<file path="src/rtl/rpn_stack_if.sv">
// rpn_stack_if: command and status bundle of the RPN operand stack.
//   master : drives sw_val, push_p, pop_p, op_p, op_sel (button chain / switches)
//            and observes top, non_empty, depth, busy, err, ovf (displays).
//   slave  : the stack engine itself.
interface rpn_stack_if #(
  parameter int W     = 8,
  parameter int DEPTH = 4
);
  localparam int DW = $clog2(DEPTH + 1);

  logic signed [W-1:0]  sw_val;
  logic                 push_p;
  logic                 pop_p;
  logic                 op_p;
  logic [1:0]           op_sel;
  logic signed [W-1:0]  top;
  logic                 non_empty;
  logic [DW-1:0]        depth;
  logic                 busy;
  logic                 err;
  logic                 ovf;

  modport master (
    output sw_val, push_p, pop_p, op_p, op_sel,
    input  top, non_empty, depth, busy, err, ovf
  );

  modport slave (
    input  sw_val, push_p, pop_p, op_p, op_sel,
    output top, non_empty, depth, busy, err, ovf
  );
endinterface

</file>
<file path="src/rtl/rpn_stack_engine.sv">
// rpn_stack_engine: signed operand stack and arithmetic core of the RPN
// calculator. Executes push / pop / add / sub / swap in one cycle and a
// W-iteration shift-add signed multiply.
//   clk    : system clock, rising edge
//   rst_n  : asynchronous active-low reset
//   bus    : rpn_stack_if.slave
//            in  sw_val, push_p, pop_p, op_p, op_sel
//            out top, non_empty, depth, busy, err, ovf (all register-decoded)
module rpn_stack_engine #(
  parameter int W     = 8,
  parameter int DEPTH = 4
) (
  input  logic       clk,
  input  logic       rst_n,
  rpn_stack_if.slave bus
);
  localparam int DW = $clog2(DEPTH + 1);
  localparam int CW = $clog2(W + 1);

  localparam logic [0:0] S_IDLE = 1'b0;
  localparam logic [0:0] S_MUL  = 1'b1;

  // Magnitude needs W+1 bits so that |-2^(W-1)| is representable.
  function automatic logic [W:0] mag(input logic signed [W-1:0] v);
    logic signed [W:0] e;
    e = {v[W-1], v};
    return v[W-1] ? -e : e;
  endfunction

  function automatic logic fits_w1(input logic signed [W:0] v);
    return v[W] == v[W-1];
  endfunction

  function automatic logic fits_2w(input logic signed [2*W-1:0] v);
    return (&v[2*W-1:W-1]) | ~(|v[2*W-1:W-1]);
  endfunction

  // Control state
  logic [0:0]    state;
  logic [CW-1:0] cnt;
  logic [DW-1:0] depth_q;
  logic          err_q;
  logic          ovf_q;

  // Data state: stk[0] is T, stk[1] is N; not reset, masked by depth_q.
  logic signed [W-1:0] stk [DEPTH];
  logic [2*W-1:0]      acc;
  logic [2*W-1:0]      mcand;
  logic [W:0]          mplier;
  logic                neg;

  logic signed [W:0]     add_w;
  logic signed [W:0]     sub_w;
  logic [2*W-1:0]        acc_nxt;
  logic signed [2*W-1:0] prod;
  logic                  do_push, do_pop, do_bin, do_swap, mul_start;
  logic signed [W-1:0]   res;

  assign add_w   = $signed({stk[1][W-1], stk[1]}) + $signed({stk[0][W-1], stk[0]});
  assign sub_w   = $signed({stk[1][W-1], stk[1]}) - $signed({stk[0][W-1], stk[0]});
  assign acc_nxt = acc + (mplier[0] ? mcand : '0);
  assign prod    = neg ? -$signed(acc_nxt) : $signed(acc_nxt);

  // Command decode: one accepted command per cycle, push > pop > op.
  always_comb begin
    do_push   = 1'b0;
    do_pop    = 1'b0;
    do_bin    = 1'b0;
    do_swap   = 1'b0;
    mul_start = 1'b0;
    res       = '0;
    if (state == S_IDLE) begin
      if (bus.push_p) begin
        do_push = (depth_q != DW'(DEPTH));
      end else if (bus.pop_p) begin
        do_pop = (depth_q != '0);
      end else if (bus.op_p && depth_q >= DW'(2)) begin
        case (bus.op_sel)
          2'b00:   begin do_bin = 1'b1; res = add_w[W-1:0]; end
          2'b01:   begin do_bin = 1'b1; res = sub_w[W-1:0]; end
          2'b10:   mul_start = 1'b1;
          default: do_swap = 1'b1;
        endcase
      end
    end else if (cnt == CW'(W - 1)) begin
      do_bin = 1'b1;
      res    = prod[W-1:0];
    end
  end

  // Stack and multiplier datapath
  always_ff @(posedge clk) begin
    if (do_push) begin
      stk[0] <= bus.sw_val;
      for (int i = 1; i < DEPTH; i++) stk[i] <= stk[i-1];
    end else if (do_pop) begin
      for (int i = 0; i < DEPTH - 1; i++) stk[i] <= stk[i+1];
    end else if (do_bin) begin
      stk[0] <= res;
      for (int i = 1; i < DEPTH - 1; i++) stk[i] <= stk[i+1];
    end else if (do_swap) begin
      stk[0] <= stk[1];
      stk[1] <= stk[0];
    end

    if (mul_start) begin
      acc    <= '0;
      mcand  <= {{(W-1){1'b0}}, mag(stk[1])};
      mplier <= mag(stk[0]);
      neg    <= stk[1][W-1] ^ stk[0][W-1];
    end else if (state == S_MUL) begin
      acc    <= acc_nxt;
      mcand  <= mcand << 1;
      mplier <= mplier >> 1;
    end
  end

  // Control: FSM, depth and level flags
  always_ff @(posedge clk or negedge rst_n) begin
    if (!rst_n) begin
      state   <= S_IDLE;
      cnt     <= '0;
      depth_q <= '0;
      err_q   <= 1'b0;
      ovf_q   <= 1'b0;
    end else begin
      case (state)
        S_IDLE: begin
          if (bus.push_p) begin
            err_q <= ~do_push;
            ovf_q <= 1'b0;
            if (do_push) depth_q <= depth_q + DW'(1);
          end else if (bus.pop_p) begin
            err_q <= ~do_pop;
            ovf_q <= 1'b0;
            if (do_pop) depth_q <= depth_q - DW'(1);
          end else if (bus.op_p) begin
            if (depth_q < DW'(2)) begin
              err_q <= 1'b1;
            end else begin
              case (bus.op_sel)
                2'b00: begin
                  err_q   <= 1'b0;
                  ovf_q   <= ~fits_w1(add_w);
                  depth_q <= depth_q - DW'(1);
                end
                2'b01: begin
                  err_q   <= 1'b0;
                  ovf_q   <= ~fits_w1(sub_w);
                  depth_q <= depth_q - DW'(1);
                end
                2'b10: begin
                  state <= S_MUL;
                  cnt   <= '0;
                end
                default: begin
                  err_q <= 1'b0;
                  ovf_q <= 1'b0;
                end
              endcase
            end
          end
        end
        default: begin
          cnt <= cnt + CW'(1);
          if (cnt == CW'(W - 1)) begin
            state   <= S_IDLE;
            depth_q <= depth_q - DW'(1);
            err_q   <= 1'b0;
            ovf_q   <= ~fits_2w(prod);
          end
        end
      endcase
    end
  end

  assign bus.top       = (depth_q != '0) ? stk[0] : '0;
  assign bus.non_empty = (depth_q != '0);
  assign bus.depth     = depth_q;
  assign bus.busy      = (state == S_MUL);
  assign bus.err       = err_q;
  assign bus.ovf       = ovf_q;
endmodule

</file>
<file path="src/flat_wrapper.sv">
// flat-port wrapper written by rule: the top's interface ports become plain ports
module rpn_stack_engine_flat 
#(
  parameter int W     = 8,
  parameter int DEPTH = 4
)
  (clk, rst_n, bus_sw_val, bus_push_p, bus_pop_p, bus_op_p, bus_op_sel, bus_top, bus_non_empty, bus_depth, bus_busy, bus_err, bus_ovf);
  rpn_stack_if #(.W(W), .DEPTH(DEPTH)) bus_i ();
  input  logic clk;
  input  logic rst_n;
  input wire logic [$bits(bus_i.sw_val)-1:0] bus_sw_val;
  input wire logic [$bits(bus_i.push_p)-1:0] bus_push_p;
  input wire logic [$bits(bus_i.pop_p)-1:0] bus_pop_p;
  input wire logic [$bits(bus_i.op_p)-1:0] bus_op_p;
  input wire logic [$bits(bus_i.op_sel)-1:0] bus_op_sel;
  output wire logic [$bits(bus_i.top)-1:0] bus_top;
  output wire logic [$bits(bus_i.non_empty)-1:0] bus_non_empty;
  output wire logic [$bits(bus_i.depth)-1:0] bus_depth;
  output wire logic [$bits(bus_i.busy)-1:0] bus_busy;
  output wire logic [$bits(bus_i.err)-1:0] bus_err;
  output wire logic [$bits(bus_i.ovf)-1:0] bus_ovf;
  assign bus_i.sw_val = bus_sw_val;
  assign bus_i.push_p = bus_push_p;
  assign bus_i.pop_p = bus_pop_p;
  assign bus_i.op_p = bus_op_p;
  assign bus_i.op_sel = bus_op_sel;
  assign bus_top = bus_i.top;
  assign bus_non_empty = bus_i.non_empty;
  assign bus_depth = bus_i.depth;
  assign bus_busy = bus_i.busy;
  assign bus_err = bus_i.err;
  assign bus_ovf = bus_i.ovf;
  rpn_stack_engine #(.W(W), .DEPTH(DEPTH)) u_core (.clk(clk), .rst_n(rst_n), .bus(bus_i));
endmodule
</file>
<file path="config.mk">
export PLATFORM = asap7
export DESIGN_NAME = rpn_stack_engine_flat
export DESIGN_NICKNAME = d
export VERILOG_FILES = /design/src/rtl/rpn_stack_if.sv /design/src/rtl/rpn_stack_engine.sv /design/src/flat_wrapper.sv
export SDC_FILE = /design/constraint.sdc
export NUM_CORES = 1
export LEC_CHECK = 0
export ABC_CLOCK_PERIOD_IN_PS = 750
export BUFFER_PORTS_ARGS = -buffer_cell BUFx3_ASAP7_75t_R
export CORE_MARGIN = 1.5
export CORE_UTILIZATION = 50
export CORNER = BC
export DETAILED_ROUTE_END_ITERATION = 12
export PLACE_DENSITY_LB_ADDON = 0.1
export SETUP_SLACK_MARGIN = 50.0
export SKIP_LAST_GASP = 1
export SLEW_MARGIN = 20
export SYNTH_ARGS = -nofsm -noshare
export SYNTH_HDL_FRONTEND = slang
export SYNTH_SLANG_ARGS = --single-unit
</file>
<file path="constraint.sdc">
# times in ps, capacitances in fF
create_clock -name clk -period 750 [get_ports clk]
set_clock_uncertainty 10 [all_clocks]
set_input_delay 150 -clock clk [delete_from_list [all_inputs] [get_ports clk]]
set_output_delay 150 -clock clk [all_outputs]
set_load 0.5 [all_outputs]
</file>
=== After elaboration in Yosys (flattened, before gate mapping) ===
Memory sizes are Yosys's and may differ from the RTL's.
Cells that the tools add are included.

* Register bits after elaboration: 52
* Bits in latches: 0
* Bits in writable memories: 32
* ROM bits: 0
* Output and inout bits: 15
* Memories kept: 1

* Add/sub/neg operators: 9
* Multipliers: 0
* Div/mod/pow operators: 0
* Order comparisons: 2
* Eq/ne operators: 15
* Shift operators: 0
* Muxes and demuxes: 93
* Bitwise operators: 16
* Reductions and logical operators: 16

{| class="wikitable"
|+ Memory list
! name !! words !! width !! rd ports !! clocked after memory_dff !! wr ports !! RTL line !! source
|-
| u_core.stk || 4 || 8 || 4 || 0 || 4 || rpn_stack_engine.sv:46 || <nowiki>logic signed [W-1:0] stk [DEPTH];</nowiki>
|}

{| class="wikitable"
|+ Operators by type and width
! kind !! count
|-
| $mux 8 || 14
|-
| $mux 1 || 54
|-
| $mux 9 || 6
|-
| $mux 16 || 2
|-
| $mux 3 || 9
|-
| $mux 4 || 6
|-
| $neg 8->9 || 2
|-
| $add 16x16->16 || 1
|-
| $neg 16->16 || 1
|-
| $pmux 8 s2 || 1
|-
| $add 8x8->9 || 1
|-
| $or 1x1->1 || 9
|-
| $reduce_and 9->1 || 1
|-
| $reduce_or 9->1 || 1
|-
| $sub 8x8->9 || 1
|-
| $ne 4x3->1 const B || 2
|-
| $reduce_bool 4->1 || 2
|-
| $ne 2x1->1 const B || 3
|-
| $not 1->1 || 6
|-
| $reduce_and 6->1 || 1
|-
| $reduce_bool 2->1 || 3
|-
| $ne 5x3->1 const B || 1
|-
| $reduce_and 5->1 || 1
|-
| $add 4x1->4 const B || 1
|-
| 21 further kinds || 22
|}

=== Logic depth before layout (Yosys ltp) ===
Gate-level depths: netlist of the first run.

* Depth after elaboration: 13
* Depth in mapped cells: 18
* Gate-level depth less buffers: 16

=== Worst setup path after synthesis of the first run ===
No wires, ideal clock.

* Path kind: reg-to-reg
* From: reg u_core.mplier[0]
* To: reg u_core.ovf_q (netlist: u_core.bus.ovf)
* Data arrival time: 425.8 ps
* Required time: 725.3 ps
* Slack: 299.5 ps
* Stages on the path, launching flop included: 19
* Path buffers: 5
* Period minus slack after synthesis: 450.5 ps
* Path through: DFFHQNx1 -> BUFx6f -> BUFx12f -> BUFx3 -> BUFx3 -> NOR2x1 -> FAx1 -> AOI221x1 -> AO221x2 -> XNOR2x1 -> AND3x1 -> OR2x2 -> OA211x2 -> BUFx3 -> AO21x2 -> AND5x1 -> OR4x1 -> NAND3x1 -> AO31x2

* Longest elaborated chain between the ends: 10
* Elaborated cells on any way between the ends: 11
* Classes of those cells: 2 x add/sub; 4 x mux; 3 x bitwise; 2 x reduce/logical

{| class="wikitable"
|+ Ends and longest elaborated chain
! element !! RTL line !! source
|-
| start: declaration || rpn_stack_engine.sv:49 || <nowiki>logic [W:0] mplier;</nowiki>
|-
| start signal: assignment || rpn_stack_engine.sv:109 || <nowiki>mplier <= mag(stk[0]);</nowiki>
|-
| start signal: assignment || rpn_stack_engine.sv:114 || <nowiki>mplier <= mplier >> 1;</nowiki>
|-
| $mux 16 * || rpn_stack_engine.sv:61 || <nowiki>assign acc_nxt = acc + (mplier[0] ? mcand : '0);</nowiki>
|-
| $add 16x16->16 * || rpn_stack_engine.sv:61 ||
|-
| $neg 16->16 || rpn_stack_engine.sv:62 || <nowiki>assign prod = neg ? -$signed(acc_nxt) : $signed(acc_nxt);</nowiki>
|-
| $mux 16 * || rpn_stack_engine.sv:62 ||
|-
| $reduce_or 9->1 || rpn_stack_engine.sv:35 || <nowiki>return (&v[2*W-1:W-1]) | ~(|v[2*W-1:W-1]);</nowiki>
|-
| $not 1->1 || rpn_stack_engine.sv:35 ||
|-
| $or 1x1->1 * || rpn_stack_engine.sv:35 ||
|-
| $not 1->1 * || rpn_stack_engine.sv:170 || <nowiki>ovf_q <= ~fits_2w(prod);</nowiki>
|-
| $mux 1 * || rpn_stack_engine.sv:166 || <nowiki>if (cnt == CW'(W - 1)) begin</nowiki>
|-
| $mux 1 * || rpn_stack_engine.sv:127 || <nowiki>case (state)</nowiki>
|-
| end signal: assignment || rpn_stack_engine.sv:144 || <nowiki>ovf_q <= ~fits_w1(add_w);</nowiki>
|-
| end signal: assignment || rpn_stack_engine.sv:149 || <nowiki>ovf_q <= ~fits_w1(sub_w);</nowiki>
|-
| end signal: assignment || rpn_stack_engine.sv:170 ||
|-
| end: declaration || rpn_stack_engine.sv:43 || <nowiki>logic ovf_q;</nowiki>
|}

Every way passes the cells marked *; elsewhere a longest branch is shown, timed or not. The select of a mux whose other input is x is not followed.
A chain may end at the register's enable or synchronous reset.

=== Worst setup path in the final report of the first run ===
Ends and elaborated chain as after synthesis.

==> metrics, run 1 <==
Buffers on Ports 29; maximum capacitance violations 0; VDD IR-drop max 0.00340 V; CTS tree done; DR pass1 iterations 4; Mapped Area roughly 100 sq um; Synthesis Warnings 1; library cells used by synthesis 50; detailed placement HPWL 1530 microns; Synth Instances 791; buffer depth of the longest clock path 2; Initial Utilization 50.7%; crit start category register; Vias/cell 7.92; # setup viols final 0; slew margin rel. 23.2%; register area between 20 and 30 sq um; Final min period 443 ps; area used by multi-input combinational logic 67.2 sq um; DR DRC count 0; status finished, final reports clean; grt ovf 0; final-layout fill cell count 998; Resize count post-CTS 0; Worst EP required 778 ps; flops & latches, synth 84; # IOs 30; LEAKAGE 63.5 nW; final WL 2050 microns; CTS Buf Count 9; Die X-Extent about 17 microns; area delta synth->final 3.64%; DR WL/cell 2.32 microns; CP Max Fanout 41; postcts setup bufs 0; Clock Latency Late Sink 51 ps; ys flop type DFFHQNx1; share of post-route cells with drive strength above 1 29.4%; vias in the first global route 6378; setup TNS 0 ps; CTS clock-pin slew for the worst setup and hold paths 24 ps; Nets 800; cts hold-fix bufs 0; Final Hold Viols 0; largest net degree at the start of global routing 46; DR vias 6987; Final Wtd Congestion about 0.56; sequential cell area fraction in the yosys report 25.2%; Worst EP arrival 471 ps; CP Capture Type register; H-tree depth 3; Die Y-Extent 17.2 microns; Mean Syn Cell Area around 0.13 sq um; # diodes 0; gr usage total 8.38%; Clock Sink Count 84; CTS root buf BUFx4; fin worst setup slack 307 ps; dpl ws ~310 ps; Iteration-0 DRC Markers 210; fmax 2.26 GHz; commonest non-fill, non-tap cells in the layout 74 x DFFHQNx1, 63 x AO21x1, 59 x OR3x1, 59 x OAI21x1, 56 x INVx1; worst hold path type reg2reg; Tcrit/Tclk final 59.1%; Synth async-reset ratio a little under an eighth; max-slew violation count 0; Worst Reg-to-Reg Cells 12; num rows 52; Core Region 199 sq um; actual slew at the worst max-slew pin 246 ps; PD cells ~15000 nW/um^2; hold depth 1; worst hold slack 26.7 ps; commonest non-fill, non-tap cell in the layout DFFHQNx1; kind of critical path reg2reg; antenna-violating nets left 0; die footprint 295 sq um; global-route wire length before repair around 3300 microns; RSZ-0062 raised after global routing false
[cell families after synthesis]
family | Yosys count | share of synthesized area (%)
buffers and inverters | 126 | 8.01
and+or+nand+nor | 250 | 23.3
other | 1 | 0.0435
DFF | 84 | 25.2
adders and majority gates | 19 | 3.35
xor gates and xnor gates | 60 | 9.62
AOI/OAI and AO/OA | 251 | 30.4
[worst max-delay path, stage by stage (launching register included)]
cell	delay [ps]
DFFHQNx1	54
BUFx3	37
INVx1	46
OA21x2	30
OA211x2	26
AND4x2	30
AO21x1	17
XNOR2x2	34
OA211x2	33
AND5x1	20
OR4x1	29
NAND3x1	15
AO31x2	17
[metal layers]
layer / routed length (microns) / up-vias / GRT usage [%]
M1: - / 2703 / -
M2: 802 / 3949 / 19.0
M3: 1090 / 304 / 18.1
M4: 134 / 29 / 1.86
M5: 27 / 2 / 1.36
M6: 0 / 0 / 0
M7: 0 / - / 0
[stage by stage]
stage | util [%] | power (mW) | cell area (sq um) | std cells
after detailed placement | 51.0 | 1.48 | 101 | 866
after floorplan | - | 1.40 | 101 | 800
after global placement | 51.0 | 1.47 | 101 | 866
after CTS | 52.5 | 1.59 | 104 | 882
after global routing | 52.5 | 1.65 | 104 | 882
final | 52.5 | 1.59 | 104 | 882
[power breakdown]
part	internal [mW]	switching [mW]	total, mW	leakage [nW]
logic	0.518	0.467	0.985	49.3
registers	0.317	0.171	0.488	12.7
clock network	0.0398	0.0783	0.118	1.46
total	0.875	0.716	1.59	63.5
[area by class of cell]
class	count	share of cell area [%]
clock buffers	9	0.881
clock inverters	7	2.04
inverters	56	2.35
multi-input cells	580	64.4
flip-flops and latches	84	24.3
well taps	104	2.91
tie cells	10	0.419
repair buffers	32	2.68
[registers in the layout, summed over array words and instances, names as in the netlist]
register / count
u_core.stk: 32
u_core.bus.depth: 3
u_core.mplier: 9
u_core.acc: 16
u_core.bus.err: 1
u_core.neg: 1
u_core.bus.ovf: 1
u_core.bus.busy: 1
u_core.cnt: 4
u_core.mcand: 16
[synth_stat cells, types with 2 or more instances]
master | number | area [sq um]
NAND3x1 | 10 | 1.60
AO211x2 | 2 | 0.467
AO221x1 | 10 | 1.46
AND3x1 | 30 | 2.62
OR3x1 | 59 | 5.16
XNOR2x2 | 42 | 6.74
AO21x1 | 63 | 5.51
AND5x1 | 3 | 0.350
AOI221x1 | 3 | 0.612
OA211x2 | 14 | 1.63
OR5x1 | 3 | 0.350
OA22x2 | 12 | 1.75
AND4x1 | 4 | 0.408
NAND2x1 | 27 | 2.36
BUFx2 | 55 | 4.01
DFFHQNx1 | 74 | 21.6
DFFASRHQNx1 | 10 | 3.79
FAx1 | 12 | 2.45
AO31x2 | 7 | 1.63
OR2x2 | 19 | 1.66
OA21x2 | 15 | 1.53
MAJx2 | 7 | 0.919
XOR2x2 | 14 | 2.25
NOR3x1 | 4 | 0.642
BUFx3 | 11 | 0.962
OR4x1 | 7 | 0.714
OA31x2 | 2 | 0.437
INVx1 | 56 | 2.45
AO222x2 | 3 | 0.525
OAI21x1 | 59 | 6.88
XNOR2x1 | 3 | 0.525
AO32x1 | 9 | 1.05
OAI22x1 | 11 | 1.60
AND2x2 | 37 | 3.24
AOI211x1 | 9 | 1.57
NOR2x1 | 44 | 3.85
AOI21x1 | 21 | 2.45
AO22x1 | 6 | 0.787
BUFx4f | 2 | 0.233
AND4x2 | 2 | 0.233
[path summary, 6_finish.rpt]
check | startpoint | endpoint | slack, ps
worst max-delay path | u_core.mplier[0] | u_core.bus.ovf | 307
worst min-delay path | u_core.stk[3][1] | u_core.stk[3][1] | 27
worst max register to register | u_core.mplier[0] | u_core.bus.ovf | 307
worst min register to register | u_core.stk[3][1] | u_core.stk[3][1] | 27
max in group asynchronous | rst_n | u_core.bus.busy | 635
min in group asynchronous | rst_n | u_core.cnt[3] | 82
No activity file was read; power rests on OpenSTA's default activity.
==> run 2: changes to the inputs <==
ABC_CLOCK_PERIOD_IN_PS = 430   (was 750)
clock period = 430 ps   (was 750 ps; I/O delays follow)
==> run 2 against run 1 <==
Against the previous run:
- final area grew 2.7%
- combinational power grew 90%
- cell count grew 3.1%
- sequential cell count is the same
- global-route usage grew 0.49 points
- critical endpoint unchanged
- routed wire length grew 7.4%
- clock-buffer cell count grew 2
- sequential share of layout area shrank 0.61 points
- largest cell class unchanged
==> metrics, run 2 (synthesis gave the netlist of run 1 again) <==
CTS root buf BUFx4; Nets between 800 and 900; Iteration-0 DRC Markers 168; commonest non-fill, non-tap cell in the layout DFFHQNx1; CTS Buf Count 9; Final min period roughly 400 ps; reg2reg start u_core.mplier[0]; Vias/cell a little under 8; Clock Sink Count between 80 and 90; largest net degree at the start of global routing 42; # setup viols final 0; DR WL/cell 2.42 microns; Initial Utilization between 50% and 60%; # IOs 30; maximum capacitance violations 0; Worst EP arrival 431 ps; final-layout fill cell count 1049; setup TNS 0 ps; DR DRC count 0; Core Region approximately 200 sq um; # diodes 0; num rows 52; worst hold slack 20.1 ps; share of post-route cells with drive strength above 1 32.5%; CTS clock-pin slew for the worst setup and hold paths between 20 and 25 ps; PD cells 27400 nW/um^2; commonest non-fill, non-tap cells in the layout 72 x DFFHQNx1, 63 x AO21x1, 59 x OR3x1, 59 x OAI21x1, 57 x BUFx3; Critical R2R Capture u_core.bus.ovf; H-tree depth 3; Buffers on Ports 29; biggest registers after layout u_core.stk (32), u_core.acc (16), u_core.mcand (16); crit start category register; area delta synth->final 6.42%; CP bufs+invs 2; detailed placement HPWL 1570 microns; buffer depth of the longest clock path 2; CP Cell Sequence BUFx3 -> BUFx12f -> OR2x6 -> XOR2x2 -> OA211x2 -> AND4x2 -> AO21x1 -> XNOR2x2 -> OA211x2 -> AND5x1 -> OR4x1 -> NAND3x1 -> AO31x2; Clock Latency Late Sink 51 ps; CP Max Fanout 41; worst hold path type in2async; Final Wtd Congestion between 0.6 and 0.7; Worst Reg-to-Reg Cells 13; Die Y-Extent 17.2 microns; reg2reg setup slack 26 ps; Tcrit/Tclk final 94.1%; DR pass1 iterations 4; max-slew violation count 0; die footprint roughly 300 sq um; area used by multi-input combinational logic a little under 70 sq um; gr usage total 8.86%; status finished, final reports clean; CP Capture Type register; Critical-path top delay cell DFFHQNx2; LEAKAGE 67.1 nW; RSZ-0062 raised after global routing true; kind of critical path reg2reg; Most flops, register u_core.stk; fmax 2.47 GHz; actual slew at the worst max-slew pin 153 ps; Final Hold Viols 0; VDD IR-drop max just over 0.005 V; final WL 2200 microns; register area 25.4 sq um; cell family with most CP delay simple AND/OR/NAND/NOR gates; global-route wire length before repair 3440 microns; vias in the first global route between 6000 and 7000; grt ovf 0; Die X-Extent around 17 microns; cts hold-fix bufs 0; slew margin rel. 52.1%; CTS tree done; Largest register FFs 32; DR vias 7201; Worst EP required between 400 and 500 ps; CP most frequent cell OA211x2; antenna-violating nets left 0; crit-path max cell delay 45 ps
-- run 2: how the worst max path moves through the flow --
stage / startpoint / endpoint / slack [ps] / cells past startpoint
after floorplan: u_core.mplier[0] / u_core.bus.ovf / 3 / 18
after global placement: u_core.mplier[0] / u_core.bus.ovf / 21 / 14
after detailed placement: u_core.mplier[0] / u_core.bus.ovf / 16 / 14
after CTS: u_core.stk[0][0] / u_core.bus.ovf / 36 / 16
after global routing: u_core.stk[0][0] / u_core.bus.ovf / 24 / 16
final: u_core.mplier[0] / u_core.bus.ovf / 26 / 13
-- run 2: per-layer routing --
layer / wire length [microns] / vias to the layer above / share of wire, % / track usage (%)
M7: 0 / - / 0 / 0
M6: 0 / 0 / 0 / 0
M5: 28 / 0 / 1.3 / 1.34
M4: 161 / 37 / 7.3 / 1.95
M3: 1170 / 355 / 53 / 19.3
M2: 837 / 4052 / 38 / 20.0
M1: - / 2757 / - / -
-- run 2: area by class of cell --
class | count | share of cell area [%]
timing repair buffer | 59 | 5.04
tap | 104 | 2.83
clock inverter | 5 | 1.06
inverter | 56 | 2.31
multi-input combinational | 580 | 63.0
tie | 10 | 0.408
clock buffer | 11 | 1.67
sequential | 84 | 23.7
-- run 2: worst reg2reg max path, stage by stage (launching register included) --
cell and delay [ps]:
DFFHQNx2 45, BUFx3 20, BUFx12f 19, OR2x6 51, XOR2x2 25, OA211x2 23, AND4x2 31, AO21x1 18
XNOR2x2 33, OA211x2 32, AND5x1 20, OR4x1 31, NAND3x1 17, AO31x2 17
-- run 2: power breakdown --
group          internal, mW  leakage (nW)  switching, mW
clock                 0.122          2.01          0.125
sequential            0.554          12.8          0.257
combinational         0.981          52.3          0.891
-- run 2: stage by stage --
step	utilization (%)	cells	area [sq um]	power, mW	setup WS, ps
finish	53.9	909	107	2.93	25.5
global route	53.9	909	107	3.03	23.9
CTS	53.7	905	107	2.91	36.2
detailed placement	51.5	876	102	2.60	15.9
global placement	51.5	876	102	2.59	20.9
floorplan	-	800	102	2.47	2.67
-- run 2: repair_timing --
action                                  in CTS  in global routing
gates resized for setup                      8                  1
setup buffers                               13                  4
endpoints found under the setup margin       2                  2
pin swaps                                   14                  5
==> run 3: changes to the inputs <==
SETUP_SLACK_MARGIN = default   (was 50.0)
==> run 3 against run 2 <==
Against the previous run:
- first-iteration DRC count increased by 9.5%
- cell count decreased by 1.9%
- die area unchanged
- via count decreased by 0.36%
- core utilization decreased by 1.7 points
- critical endpoint unchanged
==> metrics, run 3 (synthesis gave the netlist of run 1 again) <==
fin util 52.2%; reg2reg start u_core.stk[0][0]; Critical-path top delay cell FAx1; crit-path max cell delay 61 ps; max-slew violation count 0; grt ovf 0; die footprint between 200 and 300 sq um; CP Max Fanout 6; Final Hold Viols 0; final-layout fill cell count 1025; Layout Cells excl Fill 892; actual slew at the worst max-slew pin 154 ps; setup TNS 0 ps; status finished, final reports clean; commonest non-fill, non-tap cell in the layout DFFHQNx1; Buffers on Ports 29; LEAKAGE 64.0 nW; Final min period approximately 420 ps; DR WL/cell 2.39 microns; DR DRC count 0; vias in the first global route 6603; CTS tree done; Critical R2R Capture u_core.bus.ovf; num rows 52; Nets 810; final WL roughly 2100 microns; Initial Utilization 50.7%; Clock Sink Count 84; Worst Reg-to-Reg Cells 16; cts hold-fix bufs 0; # IOs 30; Resize count post-CTS 0; postcts setup bufs 0; worst hold path type in2async; biggest registers after layout u_core.stk (32), u_core.acc (16), u_core.mcand (16); Most flops, register u_core.stk; Core Region approximately 200 sq um; crit start category register; Vias/cell 8.04; Clock Latency Late Sink 51 ps; CP Capture Type register; Die X-Extent 17.2 microns; # setup viols final 0; CP Cell Sequence INVx1 -> AND2x2 -> FAx1 -> FAx1 -> FAx1 -> INVx1 -> FAx1 -> INVx1 -> FAx1 -> INVx1 -> FAx1 -> FAx1 -> XNOR2x2 -> AO21x1 -> AO32x1 -> AO31x2; CTS root buf BUFx4; largest net degree at the start of global routing 42; Tcrit/Tclk final 96.6%; maximum capacitance violations 0; slew margin rel. about half; share of post-route cells with drive strength above 1 30.3%; placed cell count 876; buffer depth of the longest clock path 2; fmax 2.41 GHz; area delta synth->final 3.03%; reg2reg setup slack around 14 ps; Iteration-0 DRC Markers between 150 and 200; kind of critical path reg2reg; H-tree depth 3; DR pass1 iterations 4; Die Y-Extent 17.2 microns; antenna-violating nets left 0; CTS Buf Count 9; VDD IR-drop max around 0.0056 V; PD cells 26800 nW/um^2; global-route wire length before repair 3400 microns; Worst EP required roughly 460 ps; commonest non-fill, non-tap cells in the layout 74 x DFFHQNx1, 63 x AO21x1, 59 x OR3x1, 59 x OAI21x1, 56 x INVx1; Largest register FFs 32; Worst EP arrival 442 ps; DR vias just over 7000; gr usage total 8.74%; detailed placement HPWL 1580 microns; CTS clock-pin slew for the worst setup and hold paths 23 ps; CP most frequent cell FAx1; # diodes 0; RSZ-0062 raised after global routing false; Final Wtd Congestion 0.587
==> run 3: cell types whose count changed in the layout (fill, tap and decap cells not counted), sizes merged <==
cell,before,now
CKINVDC,3,0
BUF,70,51
INV,58,63
==> run 3: final cells by class <==
class	instances	area, sq um	area share [%]
Timing Repair Buffer	42	3.67	3.54
Clock buffer	9	0.919	0.886
Multi-Input combinational cell	580	67.2	64.8
Clock inverter	7	0.642	0.619
Sequential cell	84	25.4	24.5
Inverter	56	2.45	2.36
Tie cell	10	0.437	0.422
Tap cell	104	3.03	2.92
==> run 3: how the worst max path moves through the flow <==
stage | from | endpoint | slack (ps) | cells after the start
after floorplan | u_core.mplier[0] | u_core.bus.ovf | 0.8 | 18
after global placement | u_core.mplier[0] | u_core.bus.ovf | 31 | 14
after detailed placement | u_core.stk[0][0] | u_core.bus.ovf | 21 | 16
after CTS | u_core.stk[0][0] | u_core.bus.ovf | 16 | 16
after global routing | u_core.stk[0][0] | u_core.bus.ovf | 1 | 16
final | u_core.stk[0][0] | u_core.bus.ovf | 14 | 16
==> run 3: report_power, final <==
part / internal [mW] / leakage [nW] / switching (mW)
Combinational: 0.916 / 50.1 / 0.862
Clock: 0.0620 / 1.17 / 0.120
Sequential: 0.553 / 12.7 / 0.261
Total: 1.53 / 64.0 / 1.24
==> run 3: layer usage <==
layer | part of all wire, % | vias to the layer above | GRT usage, % | wire, microns
M7 | 0 | - | 0 | 0
M6 | 0 | 0 | 0 | 0
M5 | 1.7 | 0 | 1.93 | 37
M4 | 6.8 | 29 | 1.78 | 146
M3 | 52 | 326 | 18.6 | 1120
M2 | 39 | 4095 | 19.8 | 834
M1 | - | 2725 | - | -
==> run 3: critical path, delay by kind of cell, from the launching register on <==
kind | cells | cell delay, ps
AOI/OAI and AO/OA | 3 | 51
xor gates and xnor gates | 1 | 28
adders and majority gates | 7 | 190
buffers and inverters | 4 | 51
DFF | 1 | 53
and+or+nand+nor | 1 | 18
==> run 3: metrics by stage <==
step / instance area [sq um] / worst slack [ps] / power, mW / hold slack [ps]
floorplan: 101 / 0.756 / 2.46 / 24.7
finish: 104 / 14.4 / 2.77 / 18.9
global route: 104 / 1.24 / 2.88 / 15.7
detailed placement: 102 / 20.6 / 2.60 / 26.0
CTS: 104 / 16.2 / 2.78 / 17.5
global placement: 102 / 30.6 / 2.58 / 25.4
